$ cat config.mk
export PLATFORM = asap7
export DESIGN_NAME = tdm_mux_8to1
export DESIGN_NICKNAME = d
export VERILOG_FILES = /design/src/rtl/tdm_pkg.sv /design/src/rtl/rr_arbiter8.sv /design/src/rtl/tdm_mux_8to1.sv
export SDC_FILE = /design/constraint.sdc
export NUM_CORES = 1
export LEC_CHECK = 0
export ABC_AREA = 1
export CAP_MARGIN = 10
export CORE_ASPECT_RATIO = 1.5
export CORE_MARGIN = 1
export CORE_UTILIZATION = 40
export CORNER = TC
export DETAILED_ROUTE_END_ITERATION = 12
export DONT_BUFFER_PORTS = 1
export GPL_TIMING_DRIVEN = 0
export RECOVER_POWER = 25
export SETUP_SLACK_MARGIN = 40.0
export SLEW_MARGIN = 20
export SYNTH_ARGS = -nofsm -noshare
export SYNTH_HDL_FRONTEND = slang
export SYNTH_SLANG_ARGS = --single-unit
$ cat constraint.sdc
# times in ps, capacitances in fF
create_clock -name clk -period 528 [get_ports clk]
set_input_delay 26.4 -clock clk [delete_from_list [all_inputs] [get_ports clk]]
set_output_delay 26.4 -clock clk [all_outputs]
set_load 0.5 [all_outputs]
$ cat src/rtl/tdm_pkg.sv
// Shared TDM definitions for the 8:1 transmit mux and the 1:8 receive demux.
// Combinational only; no latency.
// No flow control of its own; the types carry channel indices and masks.
package tdm_pkg;

  localparam int NUM_CH = 8;
  localparam int SEL_W  = 3;

  typedef logic [SEL_W-1:0]  ch_idx_t;
  typedef logic [NUM_CH-1:0] ch_mask_t;

  // Next channel index after idx. The 3-bit add wraps 7 back to 0.
  function automatic ch_idx_t ch_next(input ch_idx_t idx);
    return idx + ch_idx_t'(1);
  endfunction

endpackage

$ cat src/rtl/rr_arbiter8.sv
// Round-robin 8-way arbiter: picks the first request at or after ptr (mod 8).
// Latency: purely combinational, zero cycles.
// Backpressure: none; the caller decides whether the grant is used.
//
// Ports:
//   req     - request vector, one bit per channel
//   ptr     - highest-priority channel this cycle
//   gnt     - one-hot grant, all zero when req is zero
//   gnt_idx - index of the granted channel (equals ptr when nothing is granted)
module rr_arbiter8
  import tdm_pkg::*;
(
  input  ch_mask_t req,
  input  ch_idx_t  ptr,
  output ch_mask_t gnt,
  output ch_idx_t  gnt_idx
);

  logic    found;
  ch_idx_t idx;

  // Walk the channels starting at ptr; the 3-bit index wraps on its own, so
  // the search order is ptr, ptr+1, ..., 7, 0, ..., ptr-1.
  always_comb begin
    gnt     = '0;
    gnt_idx = ptr;
    found   = 1'b0;
    idx     = ptr;
    for (int k = 0; k < NUM_CH; k++) begin
      idx = ptr + ch_idx_t'(k);
      if (!found && req[idx]) begin
        found     = 1'b1;
        gnt_idx   = idx;
        gnt[idx]  = 1'b1;
      end
    end
  end

endmodule

$ cat src/rtl/tdm_mux_8to1.sv
// Eight-channel TDM mux: round-robin merges masked valid/ready inputs onto one tagged output.
// Latency: one cycle from input acceptance to dout/sel/dout_valid.
// Backpressure: output register reloads only when empty or being drained; otherwise din_ready is all zero.
//
// Ports:
//   clk, rst    - rising-edge clock, synchronous active-high reset
//   din         - eight channel words, channel i at [i*DATA_W +: DATA_W]
//   din_valid   - per-channel word present
//   din_ready   - one-hot (or zero) consume strobe for the granted channel
//   chan_en     - per-channel arbitration enable
//   dout, sel   - registered output word and its source channel index
//   dout_valid  - dout/sel hold a word
//   dout_ready  - downstream accepts the word this cycle
module tdm_mux_8to1
  import tdm_pkg::*;
#(
  parameter int DATA_W = 8
) (
  input  logic                     clk,
  input  logic                     rst,
  input  logic [NUM_CH*DATA_W-1:0] din,
  input  logic [NUM_CH-1:0]        din_valid,
  output logic [NUM_CH-1:0]        din_ready,
  input  logic [NUM_CH-1:0]        chan_en,
  output logic [DATA_W-1:0]        dout,
  output logic [SEL_W-1:0]         sel,
  output logic                     dout_valid,
  input  logic                     dout_ready
);

  ch_mask_t req;
  logic     load;
  ch_mask_t gnt;
  ch_idx_t  gnt_idx;

  logic [DATA_W-1:0] dout_q, dout_d;
  ch_idx_t           sel_q, sel_d;
  logic              dout_valid_q, dout_valid_d;
  ch_idx_t           ptr_q, ptr_d;

  // Masked channels drop out of arbitration in the same cycle the mask clears.
  assign req  = din_valid & chan_en;
  // The output register can take a new word when empty or when its current
  // word leaves this cycle, which gives back-to-back words with no bubble.
  assign load = !dout_valid_q || dout_ready;

  rr_arbiter8 u_arb (
    .req     (req),
    .ptr     (ptr_q),
    .gnt     (gnt),
    .gnt_idx (gnt_idx)
  );

  always_comb begin
    din_ready    = '0;
    dout_d       = dout_q;
    sel_d        = sel_q;
    dout_valid_d = dout_valid_q;
    ptr_d        = ptr_q;
    // Nothing is consumed during reset, so the strobe is gated by rst too.
    if (!rst && load) begin
      if (|req) begin
        din_ready    = gnt;
        dout_d       = din[int'(gnt_idx)*DATA_W +: DATA_W];
        sel_d        = gnt_idx;
        dout_valid_d = 1'b1;
        // Moving the pointer past the winner is what makes service fair; a
        // lone requester is still found because the search wraps to it.
        ptr_d        = ch_next(gnt_idx);
      end else begin
        dout_valid_d = 1'b0;
      end
    end
  end

  always_ff @(posedge clk) begin
    if (rst) begin
      dout_q       <= '0;
      sel_q        <= '0;
      dout_valid_q <= 1'b0;
      ptr_q        <= '0;
    end else begin
      dout_q       <= dout_d;
      sel_q        <= sel_d;
      dout_valid_q <= dout_valid_d;
      ptr_q        <= ptr_d;
    end
  end

  assign dout       = dout_q;
  assign sel        = sel_q;
  assign dout_valid = dout_valid_q;

endmodule

$ cat asap7_excerpts/config.mk
# Excerpt of asap7/config.mk
# The design's config.mk overrides what is set with ?=.
export DONT_USE_CELLS          = *x1p*_ASAP7* *xp*_ASAP7*
export DONT_USE_CELLS          += SDF* ICG*
export IO_PLACER_H             ?= M4
export IO_PLACER_V             ?= M5
export PLACE_DENSITY ?= 0.60
export MIN_ROUTING_LAYER       ?= M2
export MIN_CLK_ROUTING_LAYER   ?= M4
export MAX_ROUTING_LAYER       ?= M7
$ cat asap7_excerpts/tech.lef
# Excerpt of asap7/lef/asap7_tech_1x_201209.lef
LAYER M2
  TYPE ROUTING ;
  DIRECTION HORIZONTAL ;
  WIDTH 0.018 ;
  PITCH 0.045 0.036 ;
END M2
LAYER M3
  TYPE ROUTING ;
  DIRECTION VERTICAL ;
  PITCH 0.036 ;
  WIDTH 0.018 ;
END M3
LAYER M4
  TYPE ROUTING ;
  DIRECTION HORIZONTAL ;
  PITCH 0.048 ;
  WIDTH 0.024 ;
END M4
LAYER M5
  TYPE ROUTING ;
  DIRECTION VERTICAL ;
  PITCH 0.048 ;
  WIDTH 0.024 ;
END M5
LAYER M6
  TYPE ROUTING ;
  DIRECTION HORIZONTAL ;
  PITCH 0.064 ;
  WIDTH 0.032 ;
END M6
LAYER M7
  TYPE ROUTING ;
  DIRECTION VERTICAL ;
  PITCH 0.064 ;
  WIDTH 0.032 ;
  TYPE ROUTING ;
  DIRECTION VERTICAL ;
END M7
# Excerpt of asap7/lef/asap7sc7p5t_28_R_1x_220121a.lef
SITE asap7sc7p5t
  CLASS CORE ;
  SIZE 0.054 BY 0.270 ;
END asap7sc7p5t
$ cat asap7_excerpts/setRC.tcl
# Excerpt of asap7/setRC.tcl
# Resistance in kohm and capacitance in fF, per um of wire. Final timing uses extracted values instead.
set_layer_rc -layer M2 -resistance 4.62311E-02 -capacitance 1.84542E-01
set_layer_rc -layer M3 -resistance 3.63251E-02 -capacitance 1.53955E-01
set_layer_rc -layer M4 -resistance 2.03083E-02 -capacitance 1.89434E-01
set_layer_rc -layer M5 -resistance 1.93005E-02 -capacitance 1.71593E-01
set_layer_rc -layer M6 -resistance 1.18619E-02 -capacitance 1.76146E-01
set_layer_rc -layer M7 -resistance 1.25311E-02 -capacitance 1.47030E-01
set_wire_rc -signal -resistance 3.23151E-02 -capacitance 1.73323E-01
set_wire_rc -clock -resistance 5.13971E-02 -capacitance 1.44549E-01
$ cat asap7_excerpts/cells.lib
/* Excerpt of the cell library that the flow read, with its values unchanged. Cells: for some kinds
   of gate, the type with the most instances after synthesis of run 1. It also covers part of the
   worst setup path after layout of run 1. Some of that path's arcs have their delay table, in full.
   The other tables are samples, cut to their first index points. All files have the units and
   conditions of the first. Everything else is left out. */
/* asap7/lib/NLDM/asap7sc7p5t_AO_RVT_TT_nldm_211120.lib.gz */
library (asap7sc7p5t_AO_RVT_TT_nldm_211120) {
  delay_model : table_lookup;
  capacitive_load_unit (1,ff);
  leakage_power_unit : "1pW";
  time_unit : "1ps";
  voltage_unit : "1V";
  nom_temperature : 25;
  nom_voltage : 0.7;
  operating_conditions (PVT_0P7V_25C) {
    process : 1;
    temperature : 25;
    voltage : 0.7;
  }
  lu_table_template (delay_template_7x7_x1) {
    variable_1 : input_net_transition;
    variable_2 : total_output_net_capacitance;
  }
  cell (AOI21x1_ASAP7_75t_R) {
    area : 0.11664;
    leakage_power () {
      value : 126.959;
    }
    pin (Y) {
      direction : output;
      function : "(!A1 * !B) + (!A2 * !B)";
      max_capacitance : 23.04;
      timing () {
        related_pin : "A2";
        timing_sense : negative_unate;
        timing_type : combinational;
        cell_rise (delay_template_7x7_x1) {
          index_1 ("5, 10, 20, 40, 80, 160, 320");
          index_2 ("0.36, 0.72, 1.44, 2.88, 5.76, 11.52, 23.04");
          values ( \
            "8.81627, 10.2534, 13.0825, 18.6841, 29.846, 52.1161, 96.6249", \
            "10.205, 11.6247, 14.4887, 20.0967, 31.2791, 53.5571, 98.0454", \
            "12.4691, 14.1163, 17.1697, 22.8172, 33.9947, 56.2696, 100.784", \
            "15.6743, 17.6764, 21.3561, 27.8388, 39.3208, 61.6117, 106.311", \
            "20.0445, 22.7222, 27.3163, 35.4464, 48.9634, 72.4076, 117.14", \
            "26.1347, 29.6034, 35.6474, 46.218, 63.007, 91.2883, 138.723", \
            "35.3782, 39.8761, 47.9934, 61.3944, 83.2175, 118.549, 175.997" \
          );
        }
      }
    }
    pin (A1) {
      direction : input;
      capacitance : 1.11252;
    }
    pin (A2) {
      direction : input;
      capacitance : 0.963289;
    }
    pin (B) {
      direction : input;
      capacitance : 1.13437;
    }
  }
}
/* asap7/lib/NLDM/asap7sc7p5t_INVBUF_RVT_TT_nldm_220122.lib.gz */
library (asap7sc7p5t_INVBUF_RVT_TT_nldm_211120) {
  lu_table_template (delay_template_7x7_x1) {
    variable_1 : input_net_transition;
    variable_2 : total_output_net_capacitance;
  }
  cell (BUFx6f_ASAP7_75t_R) {
    area : 0.1458;
    pin (Y) {
      direction : output;
      function : "A";
      max_capacitance : 184.32;
      timing () {
        related_pin : "A";
        timing_sense : positive_unate;
        timing_type : combinational;
        cell_rise (delay_template_7x7_x1) {
          index_1 ("5, 10, 20, 40, 80, 160, 320");
          index_2 ("2.88, 5.76, 11.52, 23.04, 46.08, 92.16, 184.32");
          values ( \
            "14.6889, 17.1104, 21.3629, 29.3102, 44.8283, 75.684, 137.297", \
            "16.4199, 18.8364, 23.095, 31.0416, 46.5694, 77.4367, 139.047", \
            "19.7255, 22.1322, 26.3731, 34.3126, 49.7557, 80.5637, 142.182", \
            "24.7103, 27.1907, 31.4782, 39.4574, 54.9336, 85.8037, 147.427", \
            "31.5073, 34.1041, 38.4662, 46.4557, 61.9693, 92.7839, 154.335", \
            "40.4254, 43.3018, 47.886, 55.9021, 71.342, 102.21, 164.215", \
            "51.7087, 55.0676, 60.1395, 68.4044, 83.7605, 114.497, 176.085" \
          );
        }
      }
    }
    pin (A) {
      direction : input;
      capacitance : 1.20287;
    }
  }
  cell (INVx1_ASAP7_75t_R) {
    area : 0.04374;
    leakage_power () {
      value : 51.1588;
    }
    pin (Y) {
      direction : output;
      function : "!A";
      max_capacitance : 46.08;
    }
    pin (A) {
      direction : input;
      capacitance : 0.619928;
    }
  }
}
/* asap7/lib/NLDM/asap7sc7p5t_OA_RVT_TT_nldm_211120.lib.gz */
library (asap7sc7p5t_OA_RVT_TT_nldm_211120) {
  power_lut_template (power_template_7x7_x1) {
    variable_1 : input_transition_time;
    variable_2 : total_output_net_capacitance;
  }
  cell (OAI21x1_ASAP7_75t_R) {
    area : 0.11664;
    leakage_power () {
      value : 140.085;
    }
    pin (Y) {
      direction : output;
      function : "(!A1 * !A2) + (!B)";
      max_capacitance : 46.08;
      internal_power () {
        related_pin : "B";
        when : "(!A1 * A2)";
        rise_power (power_template_7x7_x1) {
          index_1 ("5, 10, 20");
          index_2 ("0.72, 1.44");
          values ( \
            "0.340016, 0.343668", \
            "0.330112, 0.336726", \
            "0.325808, 0.327741" \
          );
        }
      }
    }
    pin (A1) {
      direction : input;
      capacitance : 1.1124;
    }
    pin (A2) {
      direction : input;
      capacitance : 0.952497;
    }
    pin (B) {
      direction : input;
      capacitance : 1.25069;
    }
  }
}
/* asap7/lib/NLDM/asap7sc7p5t_SIMPLE_RVT_TT_nldm_211120.lib.gz */
library (asap7sc7p5t_SIMPLE_RVT_TT_nldm_211120) {
  lu_table_template (delay_template_7x7_x1) {
    variable_1 : input_net_transition;
    variable_2 : total_output_net_capacitance;
  }
  cell (NAND2x1_ASAP7_75t_R) {
    area : 0.08748;
    leakage_power () {
      value : 91.2355;
    }
    pin (Y) {
      direction : output;
      function : "(!A) + (!B)";
      max_capacitance : 46.08;
    }
    pin (A) {
      direction : input;
      capacitance : 0.990183;
    }
    pin (B) {
      direction : input;
      capacitance : 0.990331;
    }
  }
  cell (NOR2x1_ASAP7_75t_R) {
    area : 0.08748;
    pin (Y) {
      direction : output;
      function : "(!A * !B)";
      max_capacitance : 46.08;
      timing () {
        related_pin : "B";
        timing_sense : negative_unate;
        timing_type : combinational;
        cell_rise (delay_template_7x7_x1) {
          index_1 ("5, 10, 20, 40, 80, 160, 320");
          index_2 ("0.72, 1.44, 2.88, 5.76, 11.52, 23.04, 46.08");
          values ( \
            "8.21993, 11.1629, 16.8677, 28.0452, 50.4656, 95.2178, 184.709", \
            "9.71345, 12.7294, 18.3724, 29.6078, 52.0548, 96.8005, 186.4", \
            "12.2779, 15.8252, 21.623, 32.8967, 55.2697, 99.886, 189.438", \
            "15.6756, 20.4139, 27.8606, 39.4473, 61.8779, 106.531, 195.971", \
            "19.9003, 26.358, 36.3008, 51.8688, 75.5422, 120.47, 208.914", \
            "25.2662, 33.8815, 47.4124, 68.0857, 99.8104, 147.629, 237.408", \
            "31.9081, 43.0836, 61.2083, 89.1961, 132.093, 195.567, 292.277" \
          );
        }
      }
    }
    pin (A) {
      direction : input;
      capacitance : 1.00136;
    }
    pin (B) {
      direction : input;
      capacitance : 1.01718;
    }
  }
}
# Word level (Yosys, flattened, before mapping)
# Index checks and enable logic that the tools add are counted.
[classes]
shift = 1
n_lt_le_gt_ge = 16
n_mux = 57
add_sub_neg = 8
n_bitwise = 8
n_reduce_logical = 28
[op_table]
columns = ["operator", "n"]
rows = [
  ["$mux 8", 10],
  ["$shiftx 64x7->8", 1],
  ["$or 8x8->8", 7],
  ["$lt 3x4->1 const B", 8],
  ["$bmux 1 s3", 8],
  ["$demux 1 s3", 8],
  ["$ge 3x1->1 const B", 8],
  ["$mux 1", 24],
  ["$mux 3", 7],
  ["$logic_and 1x1->1", 16],
  ["$add 3x3->3 const B", 4],
  ["$logic_not 1->1", 9],
  ["$and 8x8->8", 1],
  ["$reduce_or 8->1", 1],
  ["$add 3x1->3 const B", 2],
  ["$add 3x2->3 const B", 2],
  ["$reduce_and 2->1", 1],
  ["$logic_or 1x1->1", 1],
]
[word_totals]
regBits = 15
in_bits = 83

# Longest topological paths before layout
# Gate-level depths: netlist of run 1.
[logic_depth]
word_depth = 27
mapped_depth = 20
depth_no_buf = 19

# Cells and area by module
# A second synthesis of run 1 with hierarchy kept.
[unflattened]
cells_unflattened = 510
hier_area_um2 = 53.654
[modules_own_cells]
columns = ["mod", "seq_area_each_um2", "area_each_um2", "cells_each", "n_inst"]
rows = [
  ["rr_arbiter8", 0.000, 26.929, 255, 1],
  ["tdm_mux_8to1", 4.374, 26.725, 255, 1],
]

# Least setup slack after synthesis of run 1
# No wires, ideal clock.
[synth_path]
path_kind = "register to register"
start = "register ptr_q[0]"
end = "register dout_q[0], in the netlist dout[0]"
t_required_ps = 507.5
arrival_ps = 456.4
setup_ps = 20.5
path_buffers = 3
setup_slack_ps = 51.1
path_stages_with_launch = 19
period_less_slack_ps = 476.9
path_cell_list = "DFFHQNx1 BUFx12f BUFx12f AOI21x1 OAI21x1 AOI21x1 NOR2x2 NOR2x2 NAND3x2 NOR3x2 NAND2x1 INVx1 OAI21x1 BUFx3 AO21x1 OAI21x1 AOI21x1 NAND2x1 AOI21x1"
[synth_between]
elab_chain_len = 25
word_cells_on_any_way = 52
classes_between = "add/sub (7); shift (1); mux (30); reduce/logical (14)"
[synth_rtl]
columns = ["element", "line_no", "source"]
rows = [
  ["start: declaration", "tdm_mux_8to1.sv:39", "ch_idx_t ptr_q, ptr_d;"],
  ["start signal: assignment", "tdm_mux_8to1.sv:86", "ptr_q <= ptr_d;"],
  ["parallel branches: the longest is 23 deep, another holds $add 3x1->3", "-", ""],
  ["$mux 3 (*)", "rr_arbiter8.sv:31", "if (!found && req[idx]) begin"],
  ["$shiftx 64x7->8 (*)", "tdm_mux_8to1.sv:64", "dout_d = din[int'(gnt_idx)*DATA_W +: DATA_W];"],
  ["end signal: assignment", "tdm_mux_8to1.sv:83", "dout_q <= dout_d;"],
  ["end: declaration", "tdm_mux_8to1.sv:36", "logic [DATA_W-1:0] dout_q, dout_d;"],
]
# Every way passes the cells marked *. The select of a mux whose other input is x is not followed.
# A chain may end at the register's enable or synchronous reset.

# Final worst setup path of run 1
[layout_path]
start = "register ptr_q[2]"
end = "register dout_q[3], in the netlist dout[3]"
# Same word-level chain as after synthesis.

# Use of the excerpt's cells after synthesis of run 1
[synth_cells_by_type]
columns = ["lib_cell", "n", "area_um2"]
rows = [
  ["OAI21x1", 73, 8.515],
  ["NAND2x1", 68, 5.949],
  ["AOI21x1", 66, 7.698],
  ["INVx1", 43, 1.881],
  ["NOR2x1", 30, 2.624],
  ["BUFx6f", 4, 0.583],
  ["types not in the excerpt (31)", 197, 25.923],
  ["all cells", 481, 53.173],
]

# Slew, load and delay along the final worst setup path of run 1
# Loads are pin plus wire capacitance. Wire resistance can move a delay away from a plain table lookup.
[layout_path_start]
path_kind = "register to register"
launch_clock_arrival_ps = 50.6
[layout_path_arcs]
columns = ["lib_cell", "pins", "edge_in_out", "input_wire_delay_ps", "in_slew_ps", "fanout", "output_load_fF", "arc_delay_ps"]
rows = [
  ["DFFHQNx1", "CLK -> QN", "rise -> fall", 0.0, 20.6, 2, 1.86, 58.2],
  ["BUFx3", "A -> Y", "fall -> fall", 0.1, 28.5, 10, 11.48, 36.6],
  ["NAND2x1", "A -> Y", "fall -> rise", 0.2, 32.2, 3, 2.90, 29.2],
  ["AND2x4", "A -> Y", "rise -> rise", 0.3, 35.7, 5, 6.80, 29.9],
  ["INVx2", "A -> Y", "rise -> fall", 1.1, 21.4, 2, 2.55, 12.4],
  ["AOI21x1", "B -> Y", "fall -> rise", 0.2, 13.8, 1, 2.34, 19.4],
  ["NOR2x2", "B -> Y", "rise -> fall", 0.3, 28.4, 4, 6.09, 22.9],
  ["BUFx3", "A -> Y", "fall -> fall", 0.8, 29.1, 3, 5.33, 30.0],
  ["NOR3x2", "C -> Y", "fall -> rise", 0.9, 18.0, 4, 8.19, 29.0],
  ["NAND3x2", "C -> Y", "rise -> fall", 0.5, 47.2, 2, 3.34, 18.3],
  ["BUFx3", "A -> Y", "fall -> fall", 0.2, 22.6, 3, 3.15, 25.3],
  ["NAND2x1", "A -> Y", "fall -> rise", 0.2, 12.2, 1, 1.09, 14.4],
  ["OAI21x1", "A2 -> Y", "rise -> fall", 0.1, 16.7, 2, 2.10, 14.6],
  ["XOR2x2", "A -> Y", "fall -> rise", 0.2, 19.1, 4, 5.85, 46.8],
  ["BUFx6f", "A -> Y", "rise -> rise", 0.7, 32.4, 6, 6.74, 25.6],
  ["OAI21x1", "A2 -> Y", "rise -> fall", 1.2, 15.7, 1, 1.07, 11.4],
  ["NOR2x1", "B -> Y", "fall -> rise", 0.1, 21.1, 1, 1.11, 14.4],
  ["NOR2x1", "A -> Y", "rise -> fall", 0.1, 17.1, 1, 1.32, 14.9],
  ["AOI21x1", "A2 -> Y", "fall -> rise", 0.2, 15.7, 1, 0.62, 12.6],
]
[layout_path_end]
arrival_ps = 523.6
t_required_ps = 565.7
setup_slack_ps = 42.1

==> impl_metrics.tcl, run 1 <==
set metrics [dict create \
    worstMarginPinSlew_ps 75.8 \
    wl_m2_um 434 \
    path_class "reg2reg" \
    synth_cell_type_count 37 \
    synthTopCellsByArea "OAI21x1 16%, AOI21x1 14%, NAND2x1 11%" \
    syn-instance-count 481 \
    drtIter0Drc 48 \
    cp_num_buf_inv 5 \
    layout.cells.most_common "OAI21x1" \
    min_period_ps 486 \
    start_util 0.405 \
    grt_overflow 0 \
    cp-end-kind "register" \
    hold_class "in2reg" \
    slowest_stage "DFFHQNx1" \
    grt_util_all_layers 0.0911 \
    root_buffer "BUFx4" \
    period_share 0.920 \
    crit_path_max_incr_delay_ps 58 \
    ys.flop_type "DFFHQNx1" \
    clock_latency_ps 51 \
    syn_nets 564 \
    ios 103 \
    syn_area_per_cell_um2 0.111 \
    die_w_um 11.4 \
    yosys_register_bits 15 \
    remaining_drc_errors 0 \
    wl_per_cell_um 2.22 \
    path_cells "BUFx3, NAND2x1, AND2x4, INVx2, AOI21x1, NOR2x2, BUFx3, NOR3x2, NAND3x2, BUFx3, NAND2x1, OAI21x1, XOR2x2, BUFx6f, OAI21x1, NOR2x1, NOR2x1, AOI21x1" \
    numCtsBuffers 3 \
    timing.fmax_mhz 2060 \
    async_flop_share 0 \
    vias 4472 \
    firstDrtPassIters 4 \
    fp.dieArea_um2 184 \
    yosysSeqAreaShare 0.0823 \
    synth_top_area_share 0.160 \
    clkTransAtPathRegs_ps 21 \
    utilization 0.478 \
    drv_cap 0 \
    synth_area_um2 53.2 \
    routabilityCongestion 0.648 \
    wl_m3_um 793 \
    synth.largest_area_cell "OAI21x1" \
    place.port_buffers 0 \
    ant_nets 0 \
    setup_viol 0 \
    dp_hpwl_um 1160 \
    diodes 0 \
    cts-htree-levels 1 \
    clock_sinks 15 \
    rsz0062_at_grt "true" \
    grt_pass1_wl_um 2190 \
    finalWirelength_um 1420 \
    worst-endpoint-arrival_ps 524 \
    cts_tree "built" \
    design.core.area_um2 131 \
    crit_fanout 10 \
    cp.required_ps 566 \
    wl_m4_um 152 \
    ys_warn_count 1 \
    worstSetupStartpointType "register" \
    tns_ps 0 \
    area_delta_synth_final_pct 17.9 \
    whs_ps 0.244 \
    status "completed" \
    layout_common_cells "73 x OAI21x1, 66 x AOI21x1, 62 x NAND2x1" \
    grt_max_degree 11 \
    drive_gt1_frac 0.281 \
    path_delay_family "simple AND/OR/NAND/NOR gates" \
    clock-skew-final_ps 2.53 \
    clk_path_buf_depth 2 \
    hold_viol 0 \
    die_h_um 16.1 \
    drv_slew 0 \
    max_slew_margin 0.763 \
    final_net_count 618 \
    via_per_inst 7.01 \
    grt_pass1_vias 4383 \
    rows 52 \
    cpMostUsedCell "BUFx3" \
]
-- registers in the layout, summed over array words and instances, names as in the netlist --
register and count:
dout 8, dout_valid 1, ptr_q 3, sel 3
-- logic make-up after synthesis --
family	count (synthesis)	share of synthesized area
buffers and inverters	78	0.103
XOR/XNOR	7	0.0211
AND/OR/NAND/NOR	159	0.321
AO/OA/AOI/OAI	222	0.473
flip-flops	15	0.0823
-- synth_stat cells (4+ instances only) --
cell	instances
OAI21x1	73
NAND2x1	68
AOI21x1	66
AO21x1	43
INVx1	43
NOR2x1	30
AND3x1	15
DFFHQNx1	15
NAND3x1	15
OA21x2	15
AO221x1	11
NOR2x2	9
BUFx2	7
BUFx3	6
XOR2x2	6
AND2x2	5
INVx2	5
AO32x1	4
AOI22x1	4
BUFx6f	4
INVx3	4
NAND2x2	4
-- stage by stage --
step / instance area [µm²] / worst slack [ps] / std cells
after floorplan: 53.2 / 51.1 / 481
after global placement: 56.2 / -5.53 / 585
after detailed placement: 56.2 / -9.27 / 585
after CTS: 60.9 / 35.2 / 622
after global routing: 62.7 / 22.5 / 638
final: 62.7 / 42.1 / 638
-- metal layers --
| metal | GRT usage | vias to the layer above | share of wire |
|---|---|---|---|
| M2 | 0.162 | 2370 | 0.31 |
| M1 | - | 1772 | - |
| M7 | 0 | - | 0 |
| M3 | 0.220 | 279 | 0.56 |
| M6 | 0 | 0 | 0 |
| M5 | 0.0147 | 0 | 0.026 |
| M4 | 0.0367 | 51 | 0.11 |
-- area by class of cell --
| type | count | area, µm² |
|---|---|---|
| fill | 727 | 68.5 |
| multi-input combinational | 388 | 44.3 |
| timing repair buffer | 49 | 4.40 |
| sequential | 15 | 4.37 |
| tap | 104 | 3.03 |
| buffer | 23 | 2.99 |
| inverter | 55 | 2.86 |
| clock buffer | 4 | 0.744 |
-- final timing paths --
kind | startpoint | endpoint | slack, ps | cells after the start
hold reg to reg | dout[3]$_SDFFE_PP0P_ | dout[3]$_SDFFE_PP0P_ | 67 | 2
hold / removal | din[34] | dout[2]$_SDFFE_PP0P_ | 0.2 | 3
setup reg to reg | ptr_q[2]$_SDFFE_PP0P_ | dout[3]$_SDFFE_PP0P_ | 42 | 18
setup / recovery | ptr_q[2]$_SDFFE_PP0P_ | dout[3]$_SDFFE_PP0P_ | 42 | 18
-- worst register-to-register path, stage by stage, from the launching register on --
cell and delay [ps]:
DFFHQNx1 58, BUFx3 37, NAND2x1 29, AND2x4 30
INVx2 13, AOI21x1 20, NOR2x2 23, BUFx3 31
NOR3x2 30, NAND3x2 19, BUFx3 25, NAND2x1 15
OAI21x1 15, XOR2x2 47, BUFx6f 26, OAI21x1 13
NOR2x1 14, NOR2x1 15, AOI21x1 13
-- repair_timing --
action / CTS / global route
setup buffers: 25 / 15
hold buffers: 7 / 1
hold endpoints to repair: 7 / 1
pin swaps: 20 / 19
cloned: 1 / 0
gates resized for setup: 22 / 8
endpoints found under the setup margin: 21 / 16
Power of run 1 is not shown: default switching activity piles up to over one toggle a cycle in this logic, so the estimate is an artifact.
==> run 2: changes to the inputs <==
--- a/config.mk
+++ b/config.mk
@@ -14,6 +14,7 @@
 export DETAILED_ROUTE_END_ITERATION = 12
 export DONT_BUFFER_PORTS = 1
 export GPL_TIMING_DRIVEN = 0
+export MAX_ROUTING_LAYER = M5
 export RECOVER_POWER = 25
 export SETUP_SLACK_MARGIN = 40.0
 export SLEW_MARGIN = 20
==> constraint.sdc (replaced) <==
# times in ps, capacitances in fF
create_clock -name clk -period 470 [get_ports clk]
set_input_delay 23.5 -clock clk [delete_from_list [all_inputs] [get_ports clk]]
set_output_delay 23.5 -clock clk [all_outputs]
set_load 0.5 [all_outputs]
==> impl_metrics.tcl, run 2 (same netlist as run 1, synthesis figures left out) <==
set metrics [dict create \
    status "finished with violations" \
    violations "setup timing" \
    grt_pass1_wl_um 2190 \
    drtIter0Drc 102 \
    timing.rr.start "ptr_q[0]$_SDFFE_PP0P_" \
    setup_slack_ps -9.73 \
    max_slew_margin 0.737 \
    crit_fanout 9 \
    hold_class "in2reg" \
    cts_tree "built" \
    clock_latency_ps 50 \
    finalInstanceArea_um2 65.8 \
    path_cells "BUFx12, BUFx4f, AOI21x1, OA21x2, INVx1, AOI21x1, NOR2x2, NOR3x2, NAND3x2, INVx3, AO22x1, OR3x1, AO21x1, AND2x2" \
    holdPathEnd "dout[1]$_SDFFE_PP0P_" \
    hold_viol 0 \
    ant_nets 0 \
    clock-skew-final_ps 2.38 \
    register_area_um2 4.37 \
    ios 103 \
    path_class "reg2out" \
    die_h_um 16.1 \
    start_util 0.405 \
    cts-htree-levels 1 \
    place.port_buffers 0 \
    worstSetupStartpointType "register" \
    grt_overflow 0 \
    final_net_count 647 \
    numCtsBuffers 3 \
    layout_common_cells "73 x OAI21x1, 66 x AOI21x1, 61 x NAND2x1" \
    design.core.area_um2 131 \
    setup_viol 10 \
    drive_gt1_frac 0.323 \
    rsz0062_at_grt "true" \
    finalWirelength_um 1410 \
    layout.cells.most_common "OAI21x1" \
    root_buffer "BUFx4" \
    diodes 0 \
    fin_cells 667 \
    area_delta_synth_final_pct 23.7 \
    clkTransAtPathRegs_ps 20 \
    drv_cap 0 \
    grt_max_degree 11 \
    placed_cell_area_um2 56.7 \
    period_share 1.02 \
    routabilityCongestion 0.666 \
    min_period_ps 480 \
    worstReg2RegEnd "dout[3]$_SDFFE_PP0P_" \
    cp-end-kind "output pin" \
    worst-endpoint-arrival_ps 456 \
    grt_pass1_vias 4542 \
    cp.required_ps 447 \
    timing.fmax_mhz 2080 \
    rr_worst_depth 19 \
    vias 4559 \
    cpMostUsedCell "AOI21x1" \
    hold_start "din[33]" \
    dp_hpwl_um 1140 \
    drv_slew 0 \
    worstMarginPinSlew_ps 84.1 \
    holdPathStages 3 \
    largest_reg_flops 8 \
    clk_path_buf_depth 2 \
    rows 52 \
    fill_cells 688 \
    r2r_setup_slack_ps -9 \
    via_per_inst 6.84 \
    firstDrtPassIters 4 \
    crit_path_max_incr_delay_ps 55 \
    dpl.cell_count 585 \
    clock_sinks 15 \
    multi_input_area_um2 44.4 \
    wl_per_cell_um 2.11 \
    remaining_drc_errors 0 \
    grt_util_all_layers 0.118 \
    fp.dieArea_um2 184 \
    die_w_um 11.4 \
    slowest_stage "DFFHQNx1" \
]
-- run 2: changes by cell type in the layout (fill, tap and decap cells not counted), sizes merged --
| cell | previous run | this run |
|---|---|---|
| BUF | 76 | 105 |
-- run 2: metal layers --
metal | GRT usage | wire [µm] | vias up
M2 | 0.163 | 455 | 2427
M4 | 0.0233 | 112 | 42
M1 | - | - | 1830
M5 | 0.0259 | 55 | 0
M6 | - | 0 | 0
M7 | - | 0 | -
M3 | 0.219 | 787 | 260
-- run 2: timing repair --
item	CTS	global route
hold buffers	18	0
setup endpoints to repair	22	22
pin swaps	34	15
gates resized for setup	26	7
setup buffers	42	17
gates cloned	0	1
hold endpoints to repair	8	0
-- run 2: critical path, delay by kind of cell (launching register included) --
family / cells / cell delay (ps)
AOI/OAI and AO/OA: 5 / 119
buffers and inverters: 4 / 92
DFF: 1 / 55
and+or+nand+nor: 5 / 133
-- run 2: cell type report --
class,instances,area share
Buffer,23,0.0508
Clock buffer,4,0.00776
Inverter,55,0.0441
Multi-Input combinational cell,388,0.676
Sequential cell,15,0.0665
Tap cell,104,0.0461
Timing Repair Buffer,78,0.109
-- run 2: worst max path at each step --
stage | to | cells after the start | from
final | din_ready[3] | 14 | ptr_q[0]$_SDFFE_PP0P_
after global routing | dout[1]$_SDFFE_PP0P_ | 18 | ptr_q[0]$_SDFFE_PP0P_
after CTS | dout[6]$_SDFFE_PP0P_ | 19 | ptr_q[0]$_SDFFE_PP0P_
after detailed placement | dout[0]$_SDFFE_PP0P_ | 18 | ptr_q[0]$_SDFFE_PP0P_
after global placement | dout[0]$_SDFFE_PP0P_ | 18 | ptr_q[0]$_SDFFE_PP0P_
after floorplan | dout[0]$_SDFFE_PP0P_ | 18 | ptr_q[0]$_SDFFE_PP0P_
-- run 2: per-stage QoR --
step	setup TNS [ps]	util	worst slack, ps	hold WS [ps]
6_report	-74.3	0.501	-9.73	0.174
5_1_grt	-309	0.501	-25.3	0.939
3_5_place_dp	-505	0.432	-54.3	49.8
2_1_floorplan	-26.2	-	-5.25	45.7
4_1_cts	-71.5	0.486	-9.28	0.236
3_3_place_gp	-488	0.432	-52.7	49.4
Power of run 2 is left out for the same reason.
